$ cat config.mk
export PLATFORM = ihp-sg13g2
export DESIGN_NAME = crc_append_tx
export DESIGN_NICKNAME = d
export VERILOG_FILES = /design/src/rtl/crc_pkg.sv /design/src/rtl/crc_par_step.sv /design/src/rtl/crc_append_tx.sv
export SDC_FILE = /design/constraint.sdc
export NUM_CORES = 1
export LEC_CHECK = 0
export BUFFER_PORTS_ARGS = -buffer_cell sg13g2_buf_2
export CAP_MARGIN = 20
export CORE_MARGIN = 24
export CORE_UTILIZATION = 35
export DETAILED_ROUTE_END_ITERATION = 10
export GPL_ROUTABILITY_DRIVEN = 0
export PLACE_DENSITY = 0.67
export SLEW_MARGIN = 40
export SYNTH_ARGS = -nofsm -noshare
export SYNTH_HDL_FRONTEND = slang
export SYNTH_SLANG_ARGS = --single-unit
$ cat constraint.sdc
create_clock -name iClk -period 4.8 [get_ports iClk]
set_input_delay 0 -clock iClk [delete_from_list [all_inputs] [get_ports iClk]]
set_output_delay 0 -clock iClk [all_outputs]
set_load 0.03 [all_outputs]
$ cat src/rtl/crc_pkg.sv
// Shared definitions for the CRC append path: FSM state encoding and common
// generator polynomials (implicit top term omitted).
package crc_pkg;

   typedef enum logic [1:0] {
      StIdle,
      StBody,
      StCrcPend
   } crcTxState_e;

   localparam logic [15:0] CRC16_CCITT = 16'h1021;
   localparam logic [7:0]  CRC8_SMBUS  = 8'h07;
   localparam logic [31:0] CRC32       = 32'h04C11DB7;

endpackage

$ cat src/rtl/crc_par_step.sv
// Combinational DATA_W-bit parallel CRC update, data consumed MSB first,
// no reflection.
module crc_par_step #(
   parameter int unsigned DATA_W = 32,
   parameter int unsigned CRC_W  = 16
) (
   input  logic [CRC_W-1:0]  crcIn,
   input  logic [DATA_W-1:0] data,
   input  logic [CRC_W-1:0]  poly,
   output logic [CRC_W-1:0]  crcOut
);

   logic [CRC_W-1:0] c;
   logic             fb;

   always_comb begin
      c  = crcIn;
      fb = 1'b0;
      for (int i = DATA_W - 1; i >= 0; i--) begin
         fb = c[CRC_W-1] ^ data[i];
         c  = {c[CRC_W-2:0], 1'b0} ^ ({CRC_W{fb}} & poly);
      end
      crcOut = c;
   end

endmodule

$ cat src/rtl/crc_append_tx.sv
// CRC append stage: forwards packet beats to the unpack FIFO and appends one CRC beat
// per packet. Define CRCTX_PKT_CNT_EN to add the oPktCnt/oErrCnt counters.
module crc_append_tx
   import crc_pkg::*;
#(
   parameter int unsigned      DATA_W     = 32,
   parameter int unsigned      CRC_W      = 16,
   parameter logic [CRC_W-1:0] CRC_POLY   = CRC16_CCITT,
   parameter logic [CRC_W-1:0] CRC_INIT   = 16'hFFFF,
   parameter logic [CRC_W-1:0] CRC_XOROUT = 16'h0000,
   parameter int unsigned      HDR_WORDS  = 1
) (
   input  logic              iClk,
   input  logic              iRst_n,
   input  logic              iWrSop,
   input  logic              iWrEop,
   input  logic              iWrVld,
   input  logic [DATA_W-1:0] iWrData,
   output logic              oFull,
   output logic              oWrSop,
   output logic              oWrEop,
   output logic              oWrVld,
   output logic [DATA_W-1:0] oWrData,
   input  logic              iFifoFull,
   input  logic              iAlmostFull,
   output logic              oProtoErr
`ifdef CRCTX_PKT_CNT_EN
   ,
   output logic [31:0]       oPktCnt,
   output logic [15:0]       oErrCnt
`endif
);

   crcTxState_e      stateQ;
   logic [CRC_W-1:0] crcQ, crcBase, crcStep, crcNext;
   logic [3:0]       hdrCntQ, beatHdrCnt, hdrCntNext;
   logic             accept, outFree, fold, loadBeat;

   assign oFull    = iFifoFull | (stateQ == StCrcPend) | ((stateQ == StIdle) & iAlmostFull);
   assign accept   = iWrVld & ~oFull;
   assign outFree  = ~oWrVld | ~iFifoFull;
   assign loadBeat = accept & (iWrSop | (stateQ == StBody));

   // A sop beat always restarts the CRC and header count, even mid-packet.
   always_comb begin
      beatHdrCnt = iWrSop ? 4'd0 : hdrCntQ;
      crcBase    = iWrSop ? CRC_INIT : crcQ;
      fold       = {1'b0, beatHdrCnt} >= 5'(HDR_WORDS);
      crcNext    = fold ? crcStep : crcBase;
      hdrCntNext = fold ? beatHdrCnt : beatHdrCnt + 4'd1;
   end

   crc_par_step #(
      .DATA_W(DATA_W),
      .CRC_W (CRC_W)
   ) uStep (
      .crcIn (crcBase),
      .data  (iWrData),
      .poly  (CRC_POLY),
      .crcOut(crcStep)
   );

   always_ff @(posedge iClk or negedge iRst_n) begin
      if (!iRst_n) begin
         stateQ    <= StIdle;
         crcQ      <= CRC_INIT;
         hdrCntQ   <= 4'd0;
         oWrSop    <= 1'b0;
         oWrEop    <= 1'b0;
         oWrVld    <= 1'b0;
         oWrData   <= '0;
         oProtoErr <= 1'b0;
      end else begin
         oProtoErr <= 1'b0;
         if (oWrVld && !iFifoFull) oWrVld <= 1'b0;
         case (stateQ)
            StIdle, StBody: begin
               // oFull covers iFifoFull, so an accepted beat always finds the output free.
               if (loadBeat) begin
                  oWrVld  <= 1'b1;
                  oWrSop  <= iWrSop;
                  oWrEop  <= 1'b0;
                  oWrData <= iWrData;
                  crcQ    <= crcNext;
                  hdrCntQ <= hdrCntNext;
                  stateQ  <= iWrEop ? StCrcPend : StBody;
               end
               oProtoErr <= accept & ((stateQ == StBody) ? iWrSop : ~iWrSop);
            end
            StCrcPend: begin
               if (outFree) begin
                  oWrVld  <= 1'b1;
                  oWrSop  <= 1'b0;
                  oWrEop  <= 1'b1;
                  oWrData <= DATA_W'(crcQ ^ CRC_XOROUT);
                  crcQ    <= CRC_INIT;
                  hdrCntQ <= 4'd0;
                  stateQ  <= StIdle;
               end
            end
            default: stateQ <= StIdle;
         endcase
      end
   end

`ifdef CRCTX_PKT_CNT_EN
   always_ff @(posedge iClk or negedge iRst_n) begin
      if (!iRst_n) begin
         oPktCnt <= '0;
         oErrCnt <= '0;
      end else begin
         if (oWrVld && oWrEop && !iFifoFull) oPktCnt <= oPktCnt + 32'd1;
         if (oProtoErr) oErrCnt <= oErrCnt + 16'd1;
      end
   end
`else
   // Counters compiled out; the datapath is identical either way.
`endif

endmodule
==> results.ini, run 1 <==
[run_status]
status=finished with violations
failed_checks=max-fanout violations

[worst_setup_path]
cp_max_fo=4
path_common_cell=xnor2_1
crit_buf_inv=0
r2r_start=crcQ[7]$_DFFE_PN1P_
timing.rr.end=crcQ[5]$_DFFE_PN1P_
crit_arrival_ns=2.10
cp_slowest_cell=xnor2_1
criticalPathCategory=flop to flop
cp_cell_sequence=nor2b_2 > xnor2_1 > xnor2_1 > xnor2_1 > xnor2_1 > xor2_1 > xnor2_1 > xnor2_1 > o21ai_1
required_ns=5.00
reg2reg_slack_ns=2.90
crit_path_max_incr_delay_ns=0.26
ff2ff_path_depth=9
end_kind=flop
critPathTopFamily=XOR/XNOR gates
worstSetupStartpoint=crcQ[7]$_DFFE_PN1P_
critPathLaunchType=flop

[sta]
fin_tns_setup_ns=0
finalClockSkew_ns=0.00464
period_needed_ns=1.90
setup_viol=0
drv_fanout=1
tightestPinTransition_ns=0.434
max_freq_ghz=0.527
rsz0062_at_grt=no
max-slew-margin-rel_pct=82.7
setup_ws_ns=2.90
fin_crit_sh_pct=39.6
finalHoldViolCount=0
hold_ws_ns=0.0385
drv_slew=0

[detailed_routing]
drt_iter0_markers=92
drt_wl_total_um=13900
drc=0
dr.pass1.iters=4
antenna_left=0
wl_metal2_um=6540
vias=2939
drt-wirelength-per-cell_um=26.6
wl_metal4_um=330
viasPerCell=5.64
dr_wl_metal3_um=6990

[grt]
grt_pass1_vias=3164
grt_antenna_before_repair=0
grt_max_degree=17
grt_remaining_overflow=0
grt.total_usage_pct=5.79
grt_pass1_wl_um=21300

[place]
placed_area_um2=6970
dp_cells=463
port_buffers=75
dp_hpwl_um=11200
pre_cts_ws_ns=2.90

[hold_path]
min_path_cells=4
worstHoldPathType=input pin to flop
holdCritStartpoint=iAlmostFull
holdPathEnd=oProtoErr$_DFF_PN0_

[finish]
diodes=0
syn_to_final_growth_pct=28.3
drive_gt1_share_pct=17.9
finalNetCount=556
nFillCells=995
final_cells=521
final_area_um2=7960

[clock_network]
post_cts_resized=0
cts-root-buf=buf_4
numCtsBuffers=17
ctsHoldBuffers=35
clkTransAtPathRegs_ns=0.03
clockBufferDepth=2
cts-htree-levels=4
cts_tree=built
clkSinkCount=58
insertion_delay_ns=0.33
cts_setup_buffers=0

[synth]
ys_ff_latch=58
synthTopCellsByArea=dfrbpq_1, xnor2_1, xor2_1, o21ai_1, nand2_1
ys_types=20
syn_avg_cell_area_um2=16.5
muxShareOfSynthArea_pct=0
synth_most_common_cell=xnor2_1
synth_common_cells=xnor2_1, dfrbpq_1, nand2_1
synth_top_flop_cell=dfrbpq_1
synth_top_area_share_pct=45.8
yosys_warnings=1
synth_area_um2=6210
synth.yosys.seq_area_share_pct=45.8
synth_top_area_cell=dfrbpq_1
yosys.area_share.simple_pct=10.1
synth-compound-area-share_pct=11.7
synth_xor_area_share_pct=28.1
syn_nets=415
syn_inst=376
synth_comb_area_leader=XOR/XNOR gates

[flow_run]
drv_cap=0

[floorplanning]
core_um2=17100
dieArea_um2=32800
io_pins=76
start_util_pct=36.3
chipHeight_um=181
row_count=34
tap_cells=0
die_w_um=181

[power_and_ir_drop]
p_leak_uw=0.625
power_density_nw_per_um2=321
ir_drop_mv=6.42

==> cell type report <==
class	instances	area [um^2]	share of cell area [%]
Clock buffer	17	392	4.92
Clock inverter	6	32.7	0.410
Inverter	25	136	1.71
Multi-Input combinational cell	276	3100	38.9
Sequential cell	58	2840	35.7
Timing Repair Buffer	139	1460	18.4
==> cells by family after synthesis <==
kind of cell              count (synthesis)
xor gates and xnor gates                120
and+or+nand+nor                          81
AOI/OAI and AO/OA                        75
DFF                                      58
buffers and inverters                    42
==> per-layer routing <==
metal   vias to the layer above  global-route usage, %  part of all wire, %
Metal1                     1539                      -                    -
Metal2                     1353                   12.7                   47
Metal3                       47                   10.6                   50
Metal4                        0                      0                  2.4
Metal5                        -                      0                    0
==> flip-flops by register name, indices dropped and copies added, names as in the netlist <==
register / flops
oWrData: 32
crcQ: 16
hdrCntQ: 4
stateQ: 2
oProtoErr: 1
oWrEop: 1
oWrSop: 1
oWrVld: 1
==> worst max path at each step <==
stage                     depth (start not counted)                      end
after floorplan                                   9     crcQ[12]$_DFFE_PN1P_
after global placement                            9      crcQ[5]$_DFFE_PN1P_
after detailed placement                         10  oWrData[22]$_DFFE_PN0P_
after CTS                                         9      crcQ[5]$_DFFE_PN1P_
after global routing                              9      crcQ[5]$_DFFE_PN1P_
final                                             9      crcQ[5]$_DFFE_PN1P_
==> cell usage in the layout, fill, tap and decap left out, types with 4 or more instances in the layout <==
master	synthesis	routed
xnor2_1	92	92
inv_1	25	31
nor2b_1	8	8
dlygate4sd3_1	0	35
buf_2	4	75
a21oi_1	19	19
buf_8	0	16
buf_1	13	29
dfrbpq_1	58	58
and2_1	4	4
nor2_1	26	26
xor2_1	28	28
a22oi_1	17	17
nand2_1	37	37
o21ai_1	35	35
==> worst reg2reg max path: cells and delay by family (launching register included) <==
kind | cells | stage delay (ns)
AOI/OAI and AO/OA | 1 | 0.09
and+or+nand+nor | 1 | 0.15
xor gates and xnor gates | 7 | 1.29
DFF | 1 | 0.25
==> where the power goes <==
part           total (uW)  switching [uW]  internal [uW]
sequential            972            76.5            896
combinational        1190             667            519
clock                 397             142            254
total                2550             886           1670
==> stage by stage <==
stage               power, uW  utilization, %
floorplan                1840               -
global route             2690            46.6
detailed placement       2130            40.8
finish                   2550            46.6
global placement         2120            40.8
CTS                      2560            46.6
(Power assumes the default switching activity.)
==> run 2: changes to the inputs <==
ABC_AREA = 1   (was unset)
PLACE_DENSITY = 0.66   (was 0.67)
clock period = 1.9 ns   (was 4.8 ns; I/O delays follow)
==> run 2 against run 1 <==
Effect of this change: the run ends with max-fanout violations, negative setup slack unresolved; synthesized area grew 14%; critical path depth rose by 11; non-clock buffer count is 88 higher; worst setup slack lost 3.1 ns; count of clock-buffer cells in the layout is the same; critical endpoint unchanged.
==> results.ini, run 2 <==
[run_status]
status=finished with violations
failed_checks=max-fanout violations, negative setup slack

[worst_setup_path]
critPathTopFamily=buffers and inverters
required_ns=2.08
cp.depth=20
ff2ff_path_depth=18
crit_buf_inv=8
cp_cell_sequence=dlygate4sd3_1 > buf_2 > inv_1 > xnor2_1 > xnor2_1 > buf_1 > xnor2_1 > buf_1 > xnor2_1 > buf_2 > nand2_2 > nand2_2 > xnor2_1 > buf_1 > nand2_2 > buf_1 > nand3_1 > nand3_1 > nand2_1 > nand2_1
criticalPathCategory=input pin to flop
end_kind=flop
cp_max_fo=3
path_common_cell=xnor2_1
crit_arrival_ns=2.23
critPathLaunchType=input pin
cp_slowest_cell=dlygate4sd3_1
crit_path_max_incr_delay_ns=0.38

[hold_path]
worstHoldPathType=input pin to flop
min_path_cells=3

[floorplanning]
row_count=37
tap_cells=0
chipHeight_um=190
io_pins=76
dieArea_um2=36300
die_w_um=190
start_util_pct=35.7
core_um2=19900

[synth]
yosys_warnings=1
synth_top_area_cell=dfrbpq_1
synth_top_flop_cell=dfrbpq_1
synth.yosys.seq_area_share_pct=40.0
ys_types=22
synth_common_cells=nand2_1, dfrbpq_1, inv_1, xnor2_1, o21ai_1
syn_inst=524
syn_avg_cell_area_um2=13.6
synth_top_area_share_pct=40.0
syn_nets=563
synthTopCellsByArea=dfrbpq_1, nand2_1, xnor2_1, o21ai_1, nand2_2
synth_area_um2=7100
synth_most_common_cell=nand2_1
ys_ff_latch=58

[place]
port_buffers=75
dp_hpwl_um=14700
pre_cts_ws_ns=-0.156

[sta]
setup_ws_ns=-0.153
finalHoldViolCount=0
rsz0062_at_grt=yes
tightestPinTransition_ns=0.273
max_freq_ghz=0.487
finalClockSkew_ns=0.0182
hold_ws_ns=0.000973
period_needed_ns=2.05
max-slew-margin-rel_pct=89.1
drv_fanout=1
setup_viol=11
fin_crit_sh_pct=108
drv_slew=0

[detailed_routing]
drt_wl_total_um=18800
dr.pass1.iters=4
vias=4187
viasPerCell=5.52
drc=0
wl_metal4_um=825
drt-wirelength-per-cell_um=24.7
wl_metal2_um=10000
dr_wl_metal3_um=7900
drt_iter0_markers=164
antenna_left=0

[finish]
mostFrequentLayoutCell=nand2_1
drive_gt1_share_pct=25.0
mostFrequentLayoutCells=nand2_1, buf_2, buf_1, nand2_2, inv_1
largestRegisters=oWrData x32, crcQ x16, hdrCntQ x4
syn_to_final_growth_pct=41.0
finalNetCount=794
top_register=oWrData
diodes=0
largest_reg_flops=32

[clock_network]
cts-root-buf=buf_8
clockBufferDepth=2
clkTransAtPathRegs_ns=0.03
cts-htree-levels=4
insertion_delay_ns=0.30
cts_tree=built
clkSinkCount=58
numCtsBuffers=17

[grt]
grt_pass1_vias=4180
grt_max_degree=17
grt_antenna_before_repair=0
grt.total_usage_pct=6.85
grt_pass1_wl_um=28000
grt_remaining_overflow=0

[flow_run]
drv_cap=0

==> run 2: cell count changes after synthesis, moves of 4 or more <==
cell     change
nand2_2     +34
xor2_1       -7
xnor2_1     -40
a22oi_1     -14
inv_1       +27
nand3_1     +31
a21oi_1     +10
nand2_1    +106
and2_1       -4
o21ai_1     +11
nor2b_1      -8
==> run 2: routing by layer <==
| metal | vias up | share of wire (%) | global-route usage [%] |
|---|---|---|---|
| Metal1 | 2163 | - | - |
| Metal2 | 1913 | 54 | 17.6 |
| Metal3 | 111 | 42 | 10.6 |
| Metal4 | 0 | 4.4 | 0 |
| Metal5 | - | 0 | 0 |
==> run 2: path summary, 6_finish.rpt <==
| check | startpoint | end | slack [ns] |
|---|---|---|---|
| min reg2reg | hdrCntQ[3]$_DFFE_PN0P_ | hdrCntQ[3]$_DFFE_PN0P_ | 0.27 |
| max in group asynchronous | iRst_n | oWrData[30]$_DFFE_PN0P_ | 0.96 |
| max reg2reg | crcQ[14]$_DFFE_PN1P_ | crcQ[5]$_DFFE_PN1P_ | -0.12 |
| max | iWrData[30] | crcQ[5]$_DFFE_PN1P_ | -0.15 |
| min in group asynchronous | iRst_n | oWrData[6]$_DFFE_PN0P_ | 0.28 |
| min | iWrData[13] | oWrData[13]$_DFFE_PN0P_ | 0.001 |
==> run 2: cell families after synthesis <==
group                  share of synthesized area (%)
AND/OR/NAND/NOR                                 27.9
flip-flops                                      40.0
AO/OA/AOI/OAI                                   10.4
buffers and inverters                           6.75
XOR/XNOR                                        14.9
==> run 2: final cells by class <==
type | count | area, um^2
Sequential cell | 58 | 2850
Fill cell | 1168 | 9860
Timing Repair Buffer | 227 | 2180
Clock buffer | 17 | 749
Clock inverter | 6 | 32.7
Inverter | 55 | 325
Multi-Input combinational cell | 396 | 3880
==> run 2: repair_timing <==
action | CTS | global route
resized for setup | 12 | 40
setup endpoints to repair | 9 | 16
hold buffers | 34 | 2
endpoints found under the hold margin | 34 | 2
pin swaps | 14 | 65
setup buffers | 22 | 42
==> run 2: tightest hold or removal path, delay by kind of cell <==
family	cells	cell delay, ns
compound gates	2	0.18
buf+inv	1	0.08
==> run 2: through the flow <==
stage	utilization (%)	instances	instance area, um^2	setup TNS, ns
5_1_grt	50.4	759	10000	-2.48
3_5_place_dp	41.1	654	8160	-0.644
2_1_floorplan	-	524	7100	0
3_3_place_gp	41.1	654	8160	-0.0622
4_1_cts	48.8	733	9700	0
6_report	50.4	759	10000	-0.828
Power of run 2 is left out: the tool's default activity adds up to more than one toggle a clock period on the data nets, which glitch-free logic cannot reach.
==> run 3: changes to the inputs <==
PLACE_DENSITY = 0.64   (was 0.66)
clock period = 2.4 ns   (was 1.9 ns; I/O delays follow)
==> run 3 against run 2 <==
Effect of this change: global-route usage fell by 0.40 points; critical path type unchanged; hold slack better by 0.038 ns; worst setup slack improved by 0.28 ns; the run ends with max-fanout violations unresolved; register-to-register slack better by 0.40 ns; cell count decreased by 11%.
==> results.ini, run 3 (synthesized netlist as in run 2, its figures left out) <==
[finish]
nFillCells=1224
mostFrequentLayoutCell=nand2_1
finalNetCount=711
top_register=oWrData
diodes=0
largestRegisters=oWrData x32, crcQ x16, hdrCntQ x4
mostFrequentLayoutCells=nand2_1, buf_2, inv_1, dfrbpq_1, xnor2_1
syn_to_final_growth_pct=30.0
largest_reg_flops=32
drive_gt1_share_pct=20.4
multi_input_area_um2=3790
final_core_util_pct=46.4
seqCellArea_um2=2840

[worst_setup_path]
cp_slowest_cell=dlygate4sd3_1
crit_path_max_incr_delay_ns=0.37
crit_arrival_ns=2.45
critPathLaunchType=input pin
criticalPathCategory=input pin to flop
required_ns=2.58
cp_max_fo=7
cp_cell_sequence=dlygate4sd3_1 > buf_2 > inv_8 > buf_2 > buf_2 > nand2_1 > xnor2_1 > inv_1 > nand3_1 > nand2_2 > nand2_1 > nand2_2 > nand2b_2 > nand2_2 > nand2_1 > nand2_2 > nand2_2 > nand2_2 > xor2_1 > xnor2_1 > nand2_1 > nand2_1 > nand2_2
ff2ff_path_depth=20
path_common_cell=nand2_2
end_kind=flop

[clock_network]
clkTransAtPathRegs_ns=0.03
insertion_delay_ns=0.30
cts_tree=built
clockBufferDepth=2
clkSinkCount=58
cts-root-buf=buf_8
numCtsBuffers=17
cts-htree-levels=4

[sta]
drv_slew=0
fin_tns_setup_ns=0
tightestPinTransition_ns=0.275
max-slew-margin-rel_pct=89.1
drv_fanout=1
finalClockSkew_ns=0.00991
setup_ws_ns=0.128
rsz0062_at_grt=yes
fin_crit_sh_pct=94.7
period_needed_ns=2.27
finalHoldViolCount=0
setup_viol=0
max_freq_ghz=0.440
hold_ws_ns=0.0391

[place]
port_buffers=75
pre_cts_ws_ns=0.128
dp_hpwl_um=14000

[grt]
grt_pass1_wl_um=26100
grt_pass1_vias=3886
grt_antenna_before_repair=0
grtUsagemetal3_pct=10.7
grt_remaining_overflow=0
grt_use_metal2_pct=15.7
grt.total_usage_pct=6.45
grt_max_degree=17
grtUsagemetal4_pct=0
busiest_layer=Metal2

[detailed_routing]
viasPerCell=5.67
dr.pass1.iters=4
antenna_left=0
drt-wirelength-per-cell_um=25.4
drt_wl_total_um=17200
drc=0
drt_iter0_markers=143
vias=3830

[floorplanning]
row_count=37
start_util_pct=35.7
die_w_um=190
chipHeight_um=190
core_um2=19900
io_pins=76
tap_cells=0
dieArea_um2=36300

[hold_path]
min_path_cells=3
worstHoldPathType=input pin to flop

[run_status]
failed_checks=max-fanout violations
status=finished with violations

[flow_run]
drv_cap=0

## run 3: changes by cell type in the layout (fill, tap and decap cells not counted)
cell | before | now
inv_1 | 55 | 58
nor2_2 | 2 | 0
dfrbpq_1 | 51 | 58
dlygate4sd3_1 | 36 | 34
nand2_2 | 58 | 37
nand2_1 | 119 | 140
buf_1 | 94 | 32
buf_2 | 95 | 78
nor2_1 | 23 | 25
dfrbpq_2 | 7 | 0
buf_8 | 3 | 1
inv_2 | 4 | 1
## run 3: worst max-delay path, delay by kind of cell
family | cells | cell delay [ns]
AND/OR/NAND/NOR | 14 | 1.09
buffers and inverters | 6 | 0.83
XOR/XNOR | 3 | 0.51
## run 3: path summary, 6_finish.rpt
| path | from | endpoint | slack [ns] |
|---|---|---|---|
| setup reg to reg | crcQ[12]$_DFFE_PN1P_ | crcQ[5]$_DFFE_PN1P_ | 0.28 |
| max in group asynchronous | iRst_n | oWrData[20]$_DFFE_PN0P_ | 1.38 |
| hold / removal | iWrData[11] | oWrData[11]$_DFFE_PN0P_ | 0.04 |
| hold reg to reg | hdrCntQ[1]$_DFFE_PN0P_ | hdrCntQ[1]$_DFFE_PN0P_ | 0.27 |
| min in group asynchronous | iRst_n | oWrData[22]$_DFFE_PN0P_ | 0.31 |
| setup / recovery | iWrSop | crcQ[8]$_DFFE_PN1P_ | 0.13 |
## run 3: repair_timing
item | 4_1_cts | 5_1_grt
setup endpoints to repair | 0 | 5
hold endpoints to repair | 33 | 1
gates resized for setup | 0 | 4
setup buffers | 0 | 4
hold buffers | 33 | 1
## run 3: stage by stage
stage	instance area, um^2	cells
2_1_floorplan	7100	524
5_1_grt	9230	676
6_report	9230	676
4_1_cts	9170	671
3_5_place_dp	7850	615
3_3_place_gp	7850	615
## run 3: layout make-up
cell class | instances | share of cell area (%)
timing repair buffer | 144 | 16.2
sequential | 58 | 30.8
multi-input combinational | 396 | 41.1
clock inverter | 6 | 0.354
inverter | 55 | 3.46
clock buffer | 17 | 8.12
## run 3: metal layers
layer   up-vias  wire length [um]
Metal5        -                 0
Metal3       73              7790
Metal1     1998                 -
Metal2     1759              8850
Metal4        0               516
Power of run 3 is left out for the same reason.
